## config.mk

```make
export PLATFORM = asap7
export DESIGN_NAME = decode_stage_flat
export DESIGN_NICKNAME = d
export VERILOG_FILES = /design/src/rtl/decode_pkg.sv /design/src/rtl/decode_stage_if.sv /design/src/rtl/instr_fifo.sv /design/src/rtl/decode_stage.sv /design/src/flat_wrapper.sv
export SDC_FILE = /design/constraint.sdc
export NUM_CORES = 1
export LEC_CHECK = 0
export BUFFER_PORTS_ARGS = -buffer_cell BUFx2_ASAP7_75t_R
export CELL_PAD_IN_SITES_DETAIL_PLACEMENT = 1
export CELL_PAD_IN_SITES_GLOBAL_PLACEMENT = 2
export CORE_UTILIZATION = 35
export CORNER = BC
export DETAILED_ROUTE_END_ITERATION = 6
export GPL_TIMING_DRIVEN = 0
export PLACE_DENSITY_LB_ADDON = 0.15
export SETUP_SLACK_MARGIN = 50.0
export SLEW_MARGIN = 25
export SYNTH_ARGS = -nofsm -noshare
export SYNTH_HDL_FRONTEND = slang
export SYNTH_HIERARCHICAL = 1
export SYNTH_MINIMUM_KEEP_SIZE = 0
export SYNTH_SLANG_ARGS = --single-unit
```

## constraint.sdc

```tcl
# times in ps, capacitances in fF
create_clock -name clk -period 910 [get_ports clk]
set_input_delay 182 -clock clk [delete_from_list [all_inputs] [get_ports clk]]
set_output_delay 182 -clock clk [all_outputs]
set_load 1 [all_outputs]
```

## src/rtl/decode_pkg.sv

```systemverilog
// decode_pkg: opcode/ID constants, field limits, decoded bundle
// and the pure decode function shared by the decode stage.
package decode_pkg;

   localparam logic [5:0] OP_RTYPE   = 6'd0;
   localparam logic [5:0] OP_ADDI    = 6'd1;
   localparam logic [5:0] OP_ANDI    = 6'd2;
   localparam logic [5:0] OP_MUL     = 6'd3;
   localparam logic [5:0] OP_DIV     = 6'd4;
   localparam logic [5:0] OP_ORI     = 6'd5;
   localparam logic [5:0] OP_XORI    = 6'd6;
   localparam logic [5:0] OP_SHIFT   = 6'd7;
   localparam logic [5:0] OP_LW      = 6'd8;
   localparam logic [5:0] OP_BGE     = 6'd15;
   localparam logic [5:0] OP_J       = 6'd16;
   localparam logic [5:0] OP_JR      = 6'd17;
   localparam logic [5:0] OP_JAL     = 6'd18;
   localparam logic [5:0] OP_CMP     = 6'd19;
   localparam logic [5:0] OP_LUI     = 6'd20;
   localparam logic [5:0] OP_SYSCALL = 6'd21;

   localparam logic [5:0] ID_NOP     = 6'd0;
   localparam logic [5:0] ID_ADD     = 6'd1;
   localparam logic [5:0] ID_SLL     = 6'd11;
   localparam logic [5:0] ID_JR      = 6'd22;
   localparam logic [5:0] ID_CMP     = 6'd24;
   localparam logic [5:0] ID_SYSCALL = 6'd26;

   localparam logic [5:0] FUNC_R_MAX  = 6'd3;
   localparam logic [5:0] FUNC_SH_MAX = 6'd1;

   // Operands carried at 32 bits; rs/rd are never negative,
   // so the stage can sign-extend all three to XLEN.
   typedef struct packed {
      logic [5:0]  id;
      logic [31:0] rs;
      logic [31:0] rt;
      logic [31:0] rd;
      logic        illegal;
   } decoded_t;

   function automatic decoded_t decode_instr(
      input logic [31:0] ir
   );
      decoded_t    d;
      logic [5:0]  op;
      logic [5:0]  fn;
      logic [31:0] f_rs;
      logic [31:0] f_rt;
      logic [31:0] f_rd;
      logic [31:0] f_imm;
      logic        is_nop;
      logic        is_r3;
      logic        is_md;
      logic        is_i4;
      logic        is_i5;
      logic        is_sh;
      logic        is_cmp;
      logic        is_jmp;
      logic        is_jr;

      op     = ir[31:26];
      fn     = ir[5:0];
      f_rs   = {27'd0, ir[25:21]};
      f_rt   = {27'd0, ir[20:16]};
      f_rd   = {27'd0, ir[15:11]};
      f_imm  = {{16{ir[15]}}, ir[15:0]};

      is_nop = (ir == 32'd0);
      is_r3  = (op == OP_RTYPE) && (fn <= FUNC_R_MAX)
               && !is_nop;
      is_md  = (op == OP_MUL || op == OP_DIV)
               && (fn == 6'd0);
      is_i4  = op inside {OP_ADDI, OP_ANDI,
                          OP_ORI, OP_XORI};
      is_i5  = (op >= OP_LW && op <= OP_BGE)
               || (op == OP_LUI);
      is_sh  = (op == OP_SHIFT) && (fn <= FUNC_SH_MAX);
      is_cmp = (op == OP_CMP);
      is_jmp = op inside {OP_J, OP_JAL, OP_SYSCALL};
      is_jr  = (op == OP_JR);

      d = '0;
      unique case (1'b1)
         is_nop: d.id = ID_NOP;
         is_r3: begin
            d.id = ID_ADD + fn;
            d.rs = f_rs;
            d.rt = f_rt;
            d.rd = f_rd;
         end
         is_md: begin
            d.id = op + 6'd4;
            d.rs = f_rs;
            d.rt = f_rt;
            d.rd = f_rd;
         end
         is_i4: begin
            d.id = op + 6'd4;
            d.rs = f_rs;
            d.rt = f_imm;
            d.rd = f_rt;
         end
         is_i5: begin
            d.id = op + 6'd5;
            d.rs = f_rs;
            d.rt = f_imm;
            d.rd = f_rt;
         end
         is_sh: begin
            d.id = ID_SLL + fn;
            d.rs = f_rt;
            d.rt = {27'd0, ir[10:6]};
            d.rd = f_rd;
         end
         is_cmp: begin
            d.id = ID_CMP;
            d.rs = f_rs;
            d.rt = f_rt;
            d.rd = f_rd;
         end
         is_jmp: begin
            d.id = op + 6'd5;
            d.rs = {6'd0, ir[25:0]};
         end
         is_jr: begin
            d.id = ID_JR;
            d.rs = f_rs;
         end
         default: d.illegal = 1'b1;
      endcase
      return d;
   endfunction

endpackage

```

## src/rtl/decode_stage_if.sv

```systemverilog
// decode_stage_if: fetch->decode and decode->execute handshakes.
// master = fetch/execute side, slave = decode stage.
interface decode_stage_if #(
   parameter int XLEN = 32
);
   logic            in_valid;
   logic            in_ready;
   logic [31:0]     in_instr;
   logic [XLEN-1:0] in_pc;
   logic            out_valid;
   logic            out_ready;
   logic [5:0]      out_id;
   logic [XLEN-1:0] out_rs;
   logic [XLEN-1:0] out_rt;
   logic [XLEN-1:0] out_rd;
   logic [XLEN-1:0] out_pc;
   logic            out_illegal;

   modport master (
      output in_valid, in_instr, in_pc, out_ready,
      input  in_ready, out_valid, out_id, out_rs,
      input  out_rt, out_rd, out_pc, out_illegal
   );

   modport slave (
      input  in_valid, in_instr, in_pc, out_ready,
      output in_ready, out_valid, out_id, out_rs,
      output out_rt, out_rd, out_pc, out_illegal
   );
endinterface

```

## src/rtl/instr_fifo.sv

```systemverilog
// instr_fifo: synchronous FIFO. Ports: clk, reset, clr (flush),
// push/wdata, pop/rdata (head), full, empty, count.
module instr_fifo #(
   parameter int WIDTH = 64,
   parameter int DEPTH = 4
) (
   input  logic                     clk,
   input  logic                     reset,
   input  logic                     clr,
   input  logic                     push,
   input  logic [WIDTH-1:0]         wdata,
   input  logic                     pop,
   output logic [WIDTH-1:0]         rdata,
   output logic                     full,
   output logic                     empty,
   output logic [$clog2(DEPTH):0]   count
);
   localparam int AW = $clog2(DEPTH);

   logic [WIDTH-1:0] mem_q [DEPTH];
   logic [WIDTH-1:0] mem_d [DEPTH];
   logic [AW-1:0]    wptr_q, wptr_d;
   logic [AW-1:0]    rptr_q, rptr_d;
   logic [AW:0]      count_q, count_d;
   logic             do_push, do_pop;

   assign full    = (count_q == (AW+1)'(DEPTH));
   assign empty   = (count_q == '0);
   assign count   = count_q;
   assign rdata   = mem_q[rptr_q];
   assign do_push = push && !full;
   assign do_pop  = pop && !empty;

   always_comb begin
      mem_d   = mem_q;
      wptr_d  = wptr_q;
      rptr_d  = rptr_q;
      count_d = count_q;
      if (clr) begin
         wptr_d  = '0;
         rptr_d  = '0;
         count_d = '0;
      end else begin
         if (do_push) begin
            mem_d[wptr_q] = wdata;
            wptr_d        = wptr_q + AW'(1);
         end
         if (do_pop) begin
            rptr_d = rptr_q + AW'(1);
         end
         count_d = count_q
                   + (AW+1)'(do_push)
                   - (AW+1)'(do_pop);
      end
   end

   always_ff @(posedge clk) begin
      if (reset) begin
         wptr_q  <= '0;
         rptr_q  <= '0;
         count_q <= '0;
      end else begin
         wptr_q  <= wptr_d;
         rptr_q  <= rptr_d;
         count_q <= count_d;
      end
   end

   always_ff @(posedge clk) begin
      mem_q <= mem_d;
   end

endmodule

```

## src/rtl/decode_stage.sv

```systemverilog
// decode_stage: FIFO-buffered decoder with registered valid/ready output.
// Ports: clk, reset, flush, io (decode_stage_if.slave), fifo_count; DECODE_STATS_EN adds stat_decoded/stat_illegal.
module decode_stage
   import decode_pkg::*;
#(
   parameter int XLEN       = 32,
   parameter int FIFO_DEPTH = 4,
   parameter int CNT_W      = 16
) (
   input  logic                         clk,
   input  logic                         reset,
   input  logic                         flush,
   decode_stage_if.slave                io,
   output logic [$clog2(FIFO_DEPTH):0]  fifo_count
`ifdef DECODE_STATS_EN
   ,
   output logic [CNT_W-1:0]             stat_decoded,
   output logic [CNT_W-1:0]             stat_illegal
`endif
);
   localparam int FW = XLEN + 32;

   logic          push, pop, full, empty;
   logic [FW-1:0] head;
   decoded_t      dec;

   logic            out_valid_q, out_valid_d;
   logic [5:0]      out_id_q, out_id_d;
   logic [XLEN-1:0] out_rs_q, out_rs_d;
   logic [XLEN-1:0] out_rt_q, out_rt_d;
   logic [XLEN-1:0] out_rd_q, out_rd_d;
   logic [XLEN-1:0] out_pc_q, out_pc_d;
   logic            out_illegal_q, out_illegal_d;

   // Flush blocks both sides so nothing enters or leaves
   // the buffer in the cycle it is being emptied.
   assign push = io.in_valid && !full && !flush;
   assign pop  = !empty && !flush
                 && (!out_valid_q || io.out_ready);

   assign io.in_ready = !full;

   instr_fifo #(
      .WIDTH (FW),
      .DEPTH (FIFO_DEPTH)
   ) u_fifo (
      .clk   (clk),
      .reset (reset),
      .clr   (flush),
      .push  (push),
      .wdata ({io.in_pc, io.in_instr}),
      .pop   (pop),
      .rdata (head),
      .full  (full),
      .empty (empty),
      .count (fifo_count)
   );

   assign dec = decode_instr(head[31:0]);

   always_comb begin
      out_valid_d   = out_valid_q;
      out_id_d      = out_id_q;
      out_rs_d      = out_rs_q;
      out_rt_d      = out_rt_q;
      out_rd_d      = out_rd_q;
      out_pc_d      = out_pc_q;
      out_illegal_d = out_illegal_q;
      if (flush) begin
         out_valid_d   = 1'b0;
         out_id_d      = '0;
         out_rs_d      = '0;
         out_rt_d      = '0;
         out_rd_d      = '0;
         out_pc_d      = '0;
         out_illegal_d = 1'b0;
      end else if (pop) begin
         out_valid_d   = 1'b1;
         out_id_d      = dec.id;
         out_rs_d      = XLEN'($signed(dec.rs));
         out_rt_d      = XLEN'($signed(dec.rt));
         out_rd_d      = XLEN'($signed(dec.rd));
         out_pc_d      = head[FW-1:32];
         out_illegal_d = dec.illegal;
      end else if (io.out_ready) begin
         out_valid_d = 1'b0;
      end
   end

   always_ff @(posedge clk) begin
      if (reset) begin
         out_valid_q   <= 1'b0;
         out_id_q      <= '0;
         out_rs_q      <= '0;
         out_rt_q      <= '0;
         out_rd_q      <= '0;
         out_pc_q      <= '0;
         out_illegal_q <= 1'b0;
      end else begin
         out_valid_q   <= out_valid_d;
         out_id_q      <= out_id_d;
         out_rs_q      <= out_rs_d;
         out_rt_q      <= out_rt_d;
         out_rd_q      <= out_rd_d;
         out_pc_q      <= out_pc_d;
         out_illegal_q <= out_illegal_d;
      end
   end

   assign io.out_valid   = out_valid_q;
   assign io.out_id      = out_id_q;
   assign io.out_rs      = out_rs_q;
   assign io.out_rt      = out_rt_q;
   assign io.out_rd      = out_rd_q;
   assign io.out_pc      = out_pc_q;
   assign io.out_illegal = out_illegal_q;

`ifdef DECODE_STATS_EN
   logic [CNT_W-1:0] stat_decoded_q, stat_decoded_d;
   logic [CNT_W-1:0] stat_illegal_q, stat_illegal_d;

   always_comb begin
      stat_decoded_d = stat_decoded_q;
      stat_illegal_d = stat_illegal_q;
      if (pop && dec.id != ID_NOP) begin
         stat_decoded_d = stat_decoded_q + CNT_W'(1);
      end
      if (pop && dec.illegal) begin
         stat_illegal_d = stat_illegal_q + CNT_W'(1);
      end
   end

   always_ff @(posedge clk) begin
      if (reset) begin
         stat_decoded_q <= '0;
         stat_illegal_q <= '0;
      end else begin
         stat_decoded_q <= stat_decoded_d;
         stat_illegal_q <= stat_illegal_d;
      end
   end

   assign stat_decoded = stat_decoded_q;
   assign stat_illegal = stat_illegal_q;
`else
   logic [CNT_W-1:0] stat_unused;
   assign stat_unused = '0;
`endif

endmodule
```

## src/flat_wrapper.sv

```systemverilog
// flat-port wrapper written by rule: the top's interface ports become plain ports
module decode_stage_flat import decode_pkg::*;
#(
   parameter int XLEN       = 32,
   parameter int FIFO_DEPTH = 4,
   parameter int CNT_W      = 16
)
  (clk, reset, flush, fifo_count, io_in_valid, io_in_instr, io_in_pc, io_out_ready, io_in_ready, io_out_valid, io_out_id, io_out_rs, io_out_rt, io_out_rd, io_out_pc, io_out_illegal);
  decode_stage_if #(.XLEN(XLEN)) io_i ();
  input  logic clk;
  input  logic reset;
  input  logic flush;
  output logic [$clog2(FIFO_DEPTH):0] fifo_count;
  input wire logic [$bits(io_i.in_valid)-1:0] io_in_valid;
  input wire logic [$bits(io_i.in_instr)-1:0] io_in_instr;
  input wire logic [$bits(io_i.in_pc)-1:0] io_in_pc;
  input wire logic [$bits(io_i.out_ready)-1:0] io_out_ready;
  output wire logic [$bits(io_i.in_ready)-1:0] io_in_ready;
  output wire logic [$bits(io_i.out_valid)-1:0] io_out_valid;
  output wire logic [$bits(io_i.out_id)-1:0] io_out_id;
  output wire logic [$bits(io_i.out_rs)-1:0] io_out_rs;
  output wire logic [$bits(io_i.out_rt)-1:0] io_out_rt;
  output wire logic [$bits(io_i.out_rd)-1:0] io_out_rd;
  output wire logic [$bits(io_i.out_pc)-1:0] io_out_pc;
  output wire logic [$bits(io_i.out_illegal)-1:0] io_out_illegal;
  assign io_i.in_valid = io_in_valid;
  assign io_i.in_instr = io_in_instr;
  assign io_i.in_pc = io_in_pc;
  assign io_i.out_ready = io_out_ready;
  assign io_in_ready = io_i.in_ready;
  assign io_out_valid = io_i.out_valid;
  assign io_out_id = io_i.out_id;
  assign io_out_rs = io_i.out_rs;
  assign io_out_rt = io_i.out_rt;
  assign io_out_rd = io_i.out_rd;
  assign io_out_pc = io_i.out_pc;
  assign io_out_illegal = io_i.out_illegal;
  decode_stage #(.XLEN(XLEN), .FIFO_DEPTH(FIFO_DEPTH), .CNT_W(CNT_W)) u_core (.clk(clk), .reset(reset), .flush(flush), .io(io_i), .fifo_count(fifo_count));
endmodule
```

==> results of run 1 <==
critical path, stage by stage:
cell	delay, ps
BUFx2	11
NOR2x1	33
OR3x1	44
INVx1	19
BUFx2	26
BUFx2	36
INVx1	17
OR2x2	21
AO21x1	21
FAx1	20
XNOR2x2	29
XNOR2x2	20
AND2x2	14
metal layers:
metal	track usage (%)	vias to the layer above
M1	-	7625
M2	25.04	10730
M3	21.89	879
M4	1.924	166
M5	1.621	0
M6	0	0
M7	0	-
final timing paths:
check / endpoint / cells after the start
hold reg to reg: u_core/io.out_id[0]$_SDFFE_PP0P_ / 1
hold / removal: u_core/io.out_id[0]$_SDFFE_PP0P_ / 1
setup / recovery: u_core/u_fifo/count[2]$_SDFF_PP0_ / 13
setup reg to reg: u_core/u_fifo/count[2]$_SDFF_PP0_ / 13
flip-flops by register name, summed over array words and instances (netlist names):
name	flops
u_core/io.out_id	5
u_core/u_fifo/mem_q	256
u_core/u_fifo/wptr_q	2
u_core/io.out_illegal	1
u_core/io.out_valid	1
u_core/io.out_rt	16
u_core/u_fifo/rptr_q	2
u_core/io.out_pc	32
u_core/u_fifo/count	3
u_core/io.out_rs	26
u_core/io.out_rd	5
report_power, final:
part / internal, mW / total, mW / switching, mW
clock: 0.277 / 0.495 / 0.218
sequential: 0.649 / 0.671 / 0.0219
combinational: 0.101 / 0.214 / 0.113
area by class of cell:
| type | count | area share (%) |
|---|---|---|
| Buffer | 246 | 7.229 |
| Multi-Input combinational cell | 1175 | 40.54 |
| Clock buffer | 34 | 3.152 |
| Tap cell | 248 | 2.547 |
| Sequential cell | 349 | 35.84 |
| Clock inverter | 3 | 0.07701 |
| Inverter | 365 | 5.627 |
| Timing Repair Buffer | 174 | 4.467 |
| Tie cell | 34 | 0.5237 |
logic make-up after synthesis:
logic type / synth area share [%]
compound gates: 23.18
xor+xnor: 0.5062
fa+ha+maj: 0.1611
buf+inv: 14.40
flops: 40.15
other cells: 0.01726
simple gates: 21.58
placed cells by master, fill, tap and decap left out, types with 2 or more instances in the layout:
cell type	netlist	layout
DFFHQNx1	349	349
AO31x2	2	2
NOR2x1	72	72
OA211x2	113	113
BUFx24	0	2
AOI21x1	4	4
AO221x1	12	12
XOR2x2	2	2
AND2x2	51	51
AO21x2	89	89
BUFx16f	0	18
BUFx8	0	3
XNOR2x2	6	6
NOR2x2	2	2
NAND2x1	74	74
AO21x1	304	304
INVx1	364	364
BUFx4f	3	7
AND3x1	47	47
INVx3	0	3
OR4x1	5	5
OA21x2	51	51
BUFx3	24	24
FAx1	2	2
AOI221x1	2	2
OR5x1	7	7
AO22x1	10	10
AND4x1	261	261
OR3x1	47	47
BUFx12	0	5
BUFx2	190	366
OR2x2	7	7
TIELOx1	1	34
BUFx6f	29	29
stage by stage:
| step | setup slack, ps | hold WS (ps) | power (mW) | util, % |
|---|---|---|---|---|
| floorplan | 458.6 | 40.43 | 0.8602 | - |
| global placement | 388.4 | 43.43 | 0.9017 | 38.31 |
| detailed placement | 388.6 | 42.53 | 0.9035 | 38.31 |
| CTS | 467.0 | 43.98 | 1.386 | 39.59 |
| global route | 454.6 | 45.79 | 1.412 | 39.59 |
| finish | 463.9 | 43.46 | 1.380 | 39.59 |
==> flow_metrics.tcl, run 1 <==
set metrics [dict create \
    layout.nets 2437 \
    syn-cell-area_um2 253.4 \
    post_cts_resized 0 \
    drv_cap 0 \
    port_buffers 174 \
    max_freq_mhz 2242 \
    die_w_um 28.91 \
    avgSynthCellArea_um2 0.1187 \
    hpwlAfterDp_um 5516 \
    synth_ff_type "DFFHQNx1" \
    routed_wl_um 7495 \
    area_growth_pct 12.05 \
    synth_seq_cells 349 \
    rsz0062_at_grt "false" \
    synth_top_area_share_pct 40.15 \
    antenna_left 0 \
    vias_per_cell 7.381 \
    worstSetupStartpointType "input pin" \
    crit_path_start "io_out_ready" \
    grt_pass1_vias 18420 \
    drt_iter0_drc 435 \
    drt-wirelength-per-cell_um 2.852 \
    finalHoldViolCount 0 \
    overflow 0 \
    cts_max_path_buffers 3 \
    wl_m3_um 3634 \
    dieArea_um2 835.7 \
    synth.most_common_cell "INVx1" \
    grt_max_degree 24 \
    globalplace.congestion 0.5836 \
    min_period_ps 446.1 \
    cp_max_fo 13 \
    worstSkewPairLatency_ps 71 \
    numCtsBuffers 21 \
    postCtsHoldBufs 0 \
    cp_data_arrival_time_ps 505 \
    wl_m2_um 3220 \
    critPathCaptureType "register" \
    min_from "u_core/io.out_id[0]$_SDFFE_PP0P_" \
    fin_crit_sh_pct 49.02 \
    dp.cells 2591 \
    async_flop_share_pct 0 \
    r2r-start "u_core/u_fifo/count[1]$_SDFF_PP0_" \
    synthCells 2136 \
    wl_m4_um 452 \
    crit_type "input pin to register" \
    tightest_slew_ps 93.51 \
    dr.pass1.iters 4 \
    multi_input_area_um2 115.1 \
    yosysWarnings 34 \
    pin_count 209 \
    ys_seq_area_share_pct 40.15 \
    irDropWorstVdd_mv 2.106 \
    synth_area_leaders "DFFHQNx1 (40%), AND4x1 (11%), AO21x1 (10%)" \
    netlist_top_cells_count "INVx1 (364), DFFHQNx1 (349), AO21x1 (304), AND4x1 (261), BUFx2 (190)" \
    drc 0 \
    power.leakage_nw 192.9 \
    finClkSkew_ps 7.350 \
    synth_cell_types 35 \
    finalSetupTns_ps 0 \
    num_vias 19400 \
    clk_pin_slew_ps 12 \
    layout.cells.non_filler 2628 \
    placed_area_um2 274.8 \
    setup_viol 0 \
    status "complete, no violations" \
    start_util_pct 35.33 \
    grt_use_total_pct 10.43 \
    critPathRequiredTime_ps 969 \
    cts_tree "built" \
    num_rows 99 \
    top_layer "M5" \
    n_antenna_cell 0 \
    cts_setup_buffers 0 \
    reg2reg_slack_ps 522 \
    drive_gt1_share_pct 32.94 \
    hp-class "register to register" \
    grt_pass1_wl_um 10900 \
    core_area_um2 717.4 \
    htree_levels 1 \
    fill_cells 4585 \
    synth_top_area_cell "DFFHQNx1" \
    finalMaxSlewViolations 0 \
    register_area_um2 101.8 \
    die_y_um 28.91 \
    cts_root_buf "BUFx8" \
    power_density_nw_per_um2 4860 \
    relSlewSlack_pct 70.78 \
    cts.sinks 349 \
    fin_area_um2 284.0 \
]
Note: power is estimated with default switching activity, not from simulation.
==> inputs of run 2 (changes only) <==
==> constraint.sdc (replaced) <==
# times in ps, capacitances in fF
create_clock -name clk -period 435 [get_ports clk]
set_input_delay 87 -clock clk [delete_from_list [all_inputs] [get_ports clk]]
set_output_delay 87 -clock clk [all_outputs]
set_load 1 [all_outputs]
==> run 2 against run 1 <==
Net effect:
- via count barely moved
- clock-buffer cell count stayed put
- critical path depth is 1 higher
- non-clock buffer count did not move
- final cell count is the same
- clock skew about the same
- first-iteration DRC count increased by 7.6%
- wire length hardly changed
- sequential share of layout area is essentially flat
- die area unchanged
- flip-flop and latch count did not move
- sequential power increased by 110%
- critical endpoint is now u_core/io.out_id[1]$_SDFFE_PP0P_
- largest power group unchanged
==> flow_metrics.tcl, run 2 (synthesized netlist as in run 1, its figures left out) <==
set metrics [dict create \
    die_w_um 28.91 \
    dp_slack_ps 8.563 \
    antenna_left 0 \
    pin_count 209 \
    worst_r2r_endpoint "u_core/io.out_id[1]$_SDFFE_PP0P_" \
    clk_pin_slew_ps 22 \
    cts_tree "built" \
    critPathCaptureType "register" \
    p_sw_uw 737.7 \
    drv_cap 0 \
    num_vias 19410 \
    overflow 0 \
    port_buffers 174 \
    rsz0062_at_grt "true" \
    cp_max_fo 10 \
    cp_data_arrival_time_ps 433 \
    grt_pass1_vias 18420 \
    wl_m2_um 3233 \
    largest_reg_flops 256 \
    fin_crit_sh_pct 85.97 \
    max_freq_mhz 2674 \
    cts_root_buf "BUFx8" \
    status "complete, no violations" \
    routed_wl_um 7497 \
    min_period_ps 374.0 \
    grt_max_degree 24 \
    power.leakage_nw 193.1 \
    regMostFlops "u_core/u_fifo/mem_q" \
    drive_gt1_share_pct 33.03 \
    finalHoldViolCount 0 \
    power.internal_mw 2.149 \
    htree_levels 1 \
    die_y_um 28.91 \
    hp-class "input pin to register" \
    dieArea_um2 835.7 \
    drt_iter0_drc 468 \
    final_cell_mix "BUFx2 (364), INVx1 (364), DFFHQNx1 (348), AO21x1 (304), AND4x1 (261)" \
    tightest_slew_ps 94.42 \
    post_cts_resized 2 \
    num_rows 99 \
    finClkSkew_ps 7.333 \
    drt-wirelength-per-cell_um 2.853 \
    setup_slack_ps 61.02 \
    critPathRequiredTime_ps 494 \
    min_from "io_in_pc[28]" \
    start_util_pct 35.33 \
    path_cells "BUFx2 > BUFx2 > BUFx2 > NOR2x1 > AO21x1 > AO21x1 > OR4x1 > OR5x1 > OR3x1 > NAND2x1 > FAx1 > INVx1 > AO221x1 > OA21x2" \
    hold_end "u_core/u_fifo/mem_q[60]$_DFFE_PP_" \
    dr.pass1.iters 4 \
    globalplace.congestion 0.5836 \
    crit_type "register to register" \
    relSlewSlack_pct 70.49 \
    postCtsHoldBufs 0 \
    n_antenna_cell 0 \
    max_stage_delay_ps 36 \
    finalMaxSlewViolations 0 \
    cts.sinks 349 \
    comb_power_share_pct 15.5 \
    reg2reg_depth 14 \
    grt_pass1_wl_um 10900 \
    layout.nets 2437 \
    critPathSlowestCell "DFFHQNx1" \
    setup_viol 0 \
    grt_use_total_pct 10.43 \
    cts_setup_buffers 0 \
    wl_m4_um 438 \
    irDropWorstVdd_mv 4.425 \
    p_seq_share_pct 48.6 \
    path_common_cell "BUFx2" \
    worstSetupStartpointType "register" \
    cts_max_path_buffers 3 \
    p_clk_share_pct 35.9 \
    vias_per_cell 7.385 \
    hpwlAfterDp_um 5516 \
    netSwitchingFraction_pct 25.55 \
    min_path_cells 3 \
    reg2reg_slack_ps 61 \
    worstSkewPairLatency_ps 71 \
    area_growth_pct 12.07 \
    r2r-start "u_core/u_fifo/rptr_q[0]$_SDFFE_PP0P_" \
    finalSetupTns_ps 0 \
    core_area_um2 717.4 \
    drc 0 \
    power_density_nw_per_um2 10160 \
    numCtsBuffers 21 \
    fill_cells 4589 \
    wl_m3_um 3641 \
]
[run 2: routing by layer]
| metal | track usage [%] | vias up | part of all wire, % |
|---|---|---|---|
| M3 | 21.89 | 874 | 49 |
| M5 | 1.621 | 0 | 2.4 |
| M6 | 0 | 0 | 0 |
| M2 | 25.03 | 10760 | 43 |
| M4 | 1.924 | 153 | 5.8 |
| M7 | 0 | - | 0 |
| M1 | - | 7625 | - |
[run 2: how the worst max path moves through the flow]
stage,start,endpoint,depth (start not counted)
after floorplan,io_out_ready,u_core/u_fifo/count[2]$_SDFF_PP0_,12
after global placement,io_out_ready,u_core/u_fifo/count[2]$_SDFF_PP0_,13
after detailed placement,io_out_ready,u_core/u_fifo/count[2]$_SDFF_PP0_,13
after CTS,u_core/u_fifo/rptr_q[0]$_SDFFE_PP0P_,u_core/io.out_id[1]$_SDFFE_PP0P_,14
after global routing,u_core/u_fifo/rptr_q[0]$_SDFFE_PP0P_,u_core/io.out_id[1]$_SDFFE_PP0P_,14
final,u_core/u_fifo/rptr_q[0]$_SDFFE_PP0P_,u_core/io.out_id[1]$_SDFFE_PP0P_,14
[run 2: per-stage QoR]
step                      area [um2]  cells  hold slack [ps]  power, mW  utilization (%)
after floorplan                254.9   2169            40.43      1.799                -
final                          284.0   2628            38.42      2.887            39.59
after global routing           284.0   2628            34.56      2.953            39.59
after detailed placement       274.8   2591            42.53      1.890            38.31
after CTS                      284.0   2628            36.66      2.900            39.59
after global placement         274.8   2591            43.43      1.886            38.31
[run 2: layout make-up]
class	count	area, um2	share of cell area (%)
inverters	365	15.98	5.626
clock inverters	3	0.2187	0.07700
multi-input cells	1175	115.1	40.54
plain buffers	246	20.56	7.238
flip-flops and latches	349	101.8	35.83
repair buffers	174	12.68	4.466
tie cells	34	1.487	0.5236
clock buffers	34	8.952	3.152
well taps	248	7.232	2.546
[run 2: power by group through the flow]
stage / clock [mW] / combinational [mW] / sequential [mW]
3_5_place_dp: 0 / 0.446 / 1.44
4_1_cts: 1.05 / 0.448 / 1.41
2_1_floorplan: 0 / 0.360 / 1.44
5_1_grt: 1.08 / 0.469 / 1.41
6_report: 1.04 / 0.448 / 1.40
3_3_place_gp: 0 / 0.443 / 1.44
[run 2: critical path, delay by kind of cell, from the launching register on]
| family | cells | cell delay [ps] |
|---|---|---|
| and+or+nand+nor | 5 | 117 |
| buffers and inverters | 4 | 93 |
| AOI/OAI and AO/OA | 4 | 81 |
| DFF | 1 | 36 |
| adders and majority gates | 1 | 30 |
==> inputs of run 3 (changes only) <==
--- a/config.mk
+++ b/config.mk
@@ -17,6 +17,4 @@
 export SLEW_MARGIN = 25
 export SYNTH_ARGS = -nofsm -noshare
 export SYNTH_HDL_FRONTEND = slang
-export SYNTH_HIERARCHICAL = 1
-export SYNTH_MINIMUM_KEEP_SIZE = 0
 export SYNTH_SLANG_ARGS = --single-unit
==> run 3 against run 2 <==
Net effect:
- sequential power increased by 13%
- highest routed layer unchanged
- first-iteration DRC count shrank 14%
- core utilization rose by 0.41 points
- non-clock buffer count is 68 lower
- register-to-register slack gained 14 ps
- hold slack worse by 8.0 ps
- combinational power increased by 43%
- area after synthesis fell by 7.2%
- critical path depth decreased by 2
- wire length is 8.8% lower
- clock-buffer cell count shrank 3
==> flow_metrics.tcl, run 3 <==
set metrics [dict create \
    status "complete, no violations" \
    synthCells 1868 \
    worstSkewPairLatency_ps 71 \
    area_growth_pct 12.87 \
    synth_ff_type "DFFHQNx1" \
    worst_r2r_endpoint "u_core.io.out_id[1]$_SDFFE_PP0P_" \
    grt_use_total_pct 10.32 \
    comb_power_share_pct 19.7 \
    drive_gt1_share_pct 33.74 \
    drt-wirelength-per-cell_um 2.913 \
    power.internal_mw 2.377 \
    gr-usage-m4_pct 1.982 \
    min_period_ps 359.6 \
    finalSetupTns_ps 0 \
    min_path_cells 2 \
    synth_area_leaders "DFFHQNx1 (43%), AO21x1 (11%), NOR2x1 (8.5%)" \
    power.leakage_nw 176.4 \
    yosysWarnings 1 \
    cp_data_arrival_time_ps 421 \
    finClkSkew_ps 7.882 \
    worstSetupStartpointType "register" \
    hpwlAfterDp_um 5098 \
    drt_iter0_drc 401 \
    synth_top_area_cell "DFFHQNx1" \
    reg2reg_slack_ps 75 \
    p_clk_share_pct 31.6 \
    dr.pass1.iters 4 \
    htree_levels 1 \
    final_cell_mix "DFFHQNx1 (349), BUFx2 (343), AO21x1 (289), NOR2x1 (229), INVx1 (195)" \
    grtUsagem3_pct 19.68 \
    relSlewSlack_pct 77.18 \
    netlist_top_cells_count "DFFHQNx1 (349), AO21x1 (289), NOR2x1 (229), INVx1 (195), BUFx2 (168)" \
    r2r-start "u_core.u_fifo.rptr_q[1]$_SDFFE_PP0P_" \
    dieArea_um2 779.5 \
    min_from "io_in_instr[25]" \
    avgSynthCellArea_um2 0.1259 \
    cts_max_path_buffers 3 \
    n_antenna_cell 0 \
    finalPower_mw 3.249 \
    cts_root_buf "BUFx8" \
    synth_seq_cells 349 \
    overflow 0 \
    layout.cells.non_filler 2348 \
    globalplace.congestion 0.5784 \
    cts_setup_buffers 0 \
    path_cells "INVx1 > BUFx2 > BUFx2 > AOI211x1 > OR4x1 > OR5x1 > OR4x1 > AND4x1 > BUFx6f > FAx1 > OA21x2 > OA31x2" \
    m2_usage_pct 27.07 \
    postCtsHoldBufs 0 \
    vias_per_cell 7.372 \
    irDropWorstVdd_mv 3.578 \
    pin_count 209 \
    max_stage_delay_ps 53 \
    cts_tree "built" \
    max_freq_mhz 2781 \
    setup_slack_ps 75.37 \
    finalHoldViolCount 0 \
    post_cts_resized 0 \
    tightest_slew_ps 73.04 \
    crit_type "register to register" \
    hp-class "input pin to register" \
    clk_pin_slew_ps 19 \
    largest_reg_flops 256 \
    regMostFlops "u_core.u_fifo.mem_q" \
    reg2reg_depth 12 \
    drc 0 \
    fin_crit_sh_pct 82.67 \
    num_vias 17310 \
    core_area_um2 663.5 \
    die_y_um 27.92 \
    routed_wl_um 6839 \
    final_util_pct 40.00 \
    grt_max_degree 25 \
    syn-cell-area_um2 235.1 \
    final_common_cell "DFFHQNx1" \
    drv_cap 0 \
    p_sw_uw 872.4 \
    numCtsBuffers 20 \
    dp.cells 2312 \
    critPathRequiredTime_ps 496 \
    grt_pass1_vias 15920 \
    async_flop_share_pct 0 \
    antenna_left 0 \
    setup_viol 0 \
    grt_pass1_wl_um 9775 \
    cp_max_fo 10 \
    critPathCaptureType "register" \
    synth_cell_types 37 \
    busiest_layer "M2" \
    die_w_um 27.92 \
    rsz0062_at_grt "false" \
    netSwitchingFraction_pct 26.85 \
    ys_seq_area_share_pct 43.28 \
    synth.most_common_cell "DFFHQNx1" \
    dp_slack_ps 76.11 \
    port_buffers 173 \
    hold_end "u_core.u_fifo.mem_q[153]$_DFFE_PP_" \
    cts.sinks 349 \
    finalMaxSlewViolations 0 \
    power_density_nw_per_um2 12240 \
    start_util_pct 35.44 \
    critPathSlowestCell "DFFHQNx1" \
    layout.nets 2167 \
    num_rows 95 \
    synth_top_area_share_pct 43.28 \
    p_seq_share_pct 48.8 \
]
-- run 3: changes by cell type after synthesis, moves of 19 or more --
cell,previous run,this run
OAI21x1,1,32
AO21x2,89,0
BUFx6f,29,4
BUFx2,190,168
OR2x2,7,31
INVx1,364,195
NAND2x1,74,117
AND4x1,261,7
NOR2x1,72,229
BUFx3,24,5
AND2x2,51,108
AND3x1,47,17
-- run 3: how the worst max path moves through the flow --
stage,startpoint,to,slack [ps],cells past startpoint
2_1_floorplan,u_core.u_fifo.rptr_q[1]$_SDFFE_PP0P_,u_core.io.out_id[1]$_SDFFE_PP0P_,125,11
3_3_place_gp,u_core.u_fifo.rptr_q[1]$_SDFFE_PP0P_,u_core.io.out_id[1]$_SDFFE_PP0P_,76,12
3_5_place_dp,u_core.u_fifo.rptr_q[1]$_SDFFE_PP0P_,u_core.io.out_id[1]$_SDFFE_PP0P_,76,12
4_1_cts,u_core.u_fifo.rptr_q[1]$_SDFFE_PP0P_,u_core.io.out_id[1]$_SDFFE_PP0P_,80,12
5_1_grt,u_core.u_fifo.rptr_q[1]$_SDFFE_PP0P_,u_core.io.out_id[1]$_SDFFE_PP0P_,68,12
6_report,u_core.u_fifo.rptr_q[1]$_SDFFE_PP0P_,u_core.io.out_id[1]$_SDFFE_PP0P_,75,12
-- run 3: cell families after synthesis --
group                    Yosys count  synth area share [%]
AND/OR/NAND/NOR                  580                 21.87
AO/OA/AOI/OAI                    555                 24.86
buffers and inverters            375                 9.394
flip-flops                       349                 43.28
XOR/XNOR                           6                0.4092
adder cells (fa/ha/maj)            2                0.1736
other                              1               0.01860
-- run 3: power groups by stage --
stage	clock (mW)	combinational, mW	sequential [mW]
CTS	1.04	0.638	1.59
detailed placement	0	0.635	1.63
global route	1.07	0.671	1.59
finish	1.03	0.639	1.58
floorplan	0	0.535	1.62
global placement	0	0.630	1.62
-- run 3: critical path: cells and delay by family (launching register included) --
family,cells,cell delay (ps)
flip-flops,1,53
adder cells (fa/ha/maj),1,28
AO/OA/AOI/OAI,3,56
AND/OR/NAND/NOR,4,110
buffers and inverters,4,97
-- run 3: cell type report --
cell class              count  area (um2)
plain buffers             179       13.50
clock buffers              31       8.602
clock inverters             5      0.6707
fillers                  4174       398.0
inverters                 196       8.588
multi-input cells        1143       111.2
flip-flops and latches    349       101.8
well taps                 238       6.940
tie cells                  34       1.487
repair buffers            173       12.61
-- run 3: stage by stage --
stage               hold WS [ps]  instance area (um2)
floorplan                  35.51                236.6
global placement           36.38                256.1
detailed placement         36.53                256.1
CTS                        26.03                265.4
global route               25.56                265.4
finish                     30.37                265.4
-- run 3: layer usage --
metal	vias up	wire length, um
M6	0	0
M3	850	3028
M4	128	553
M5	0	159
M7	-	0
M1	6563	-
M2	9768	3098
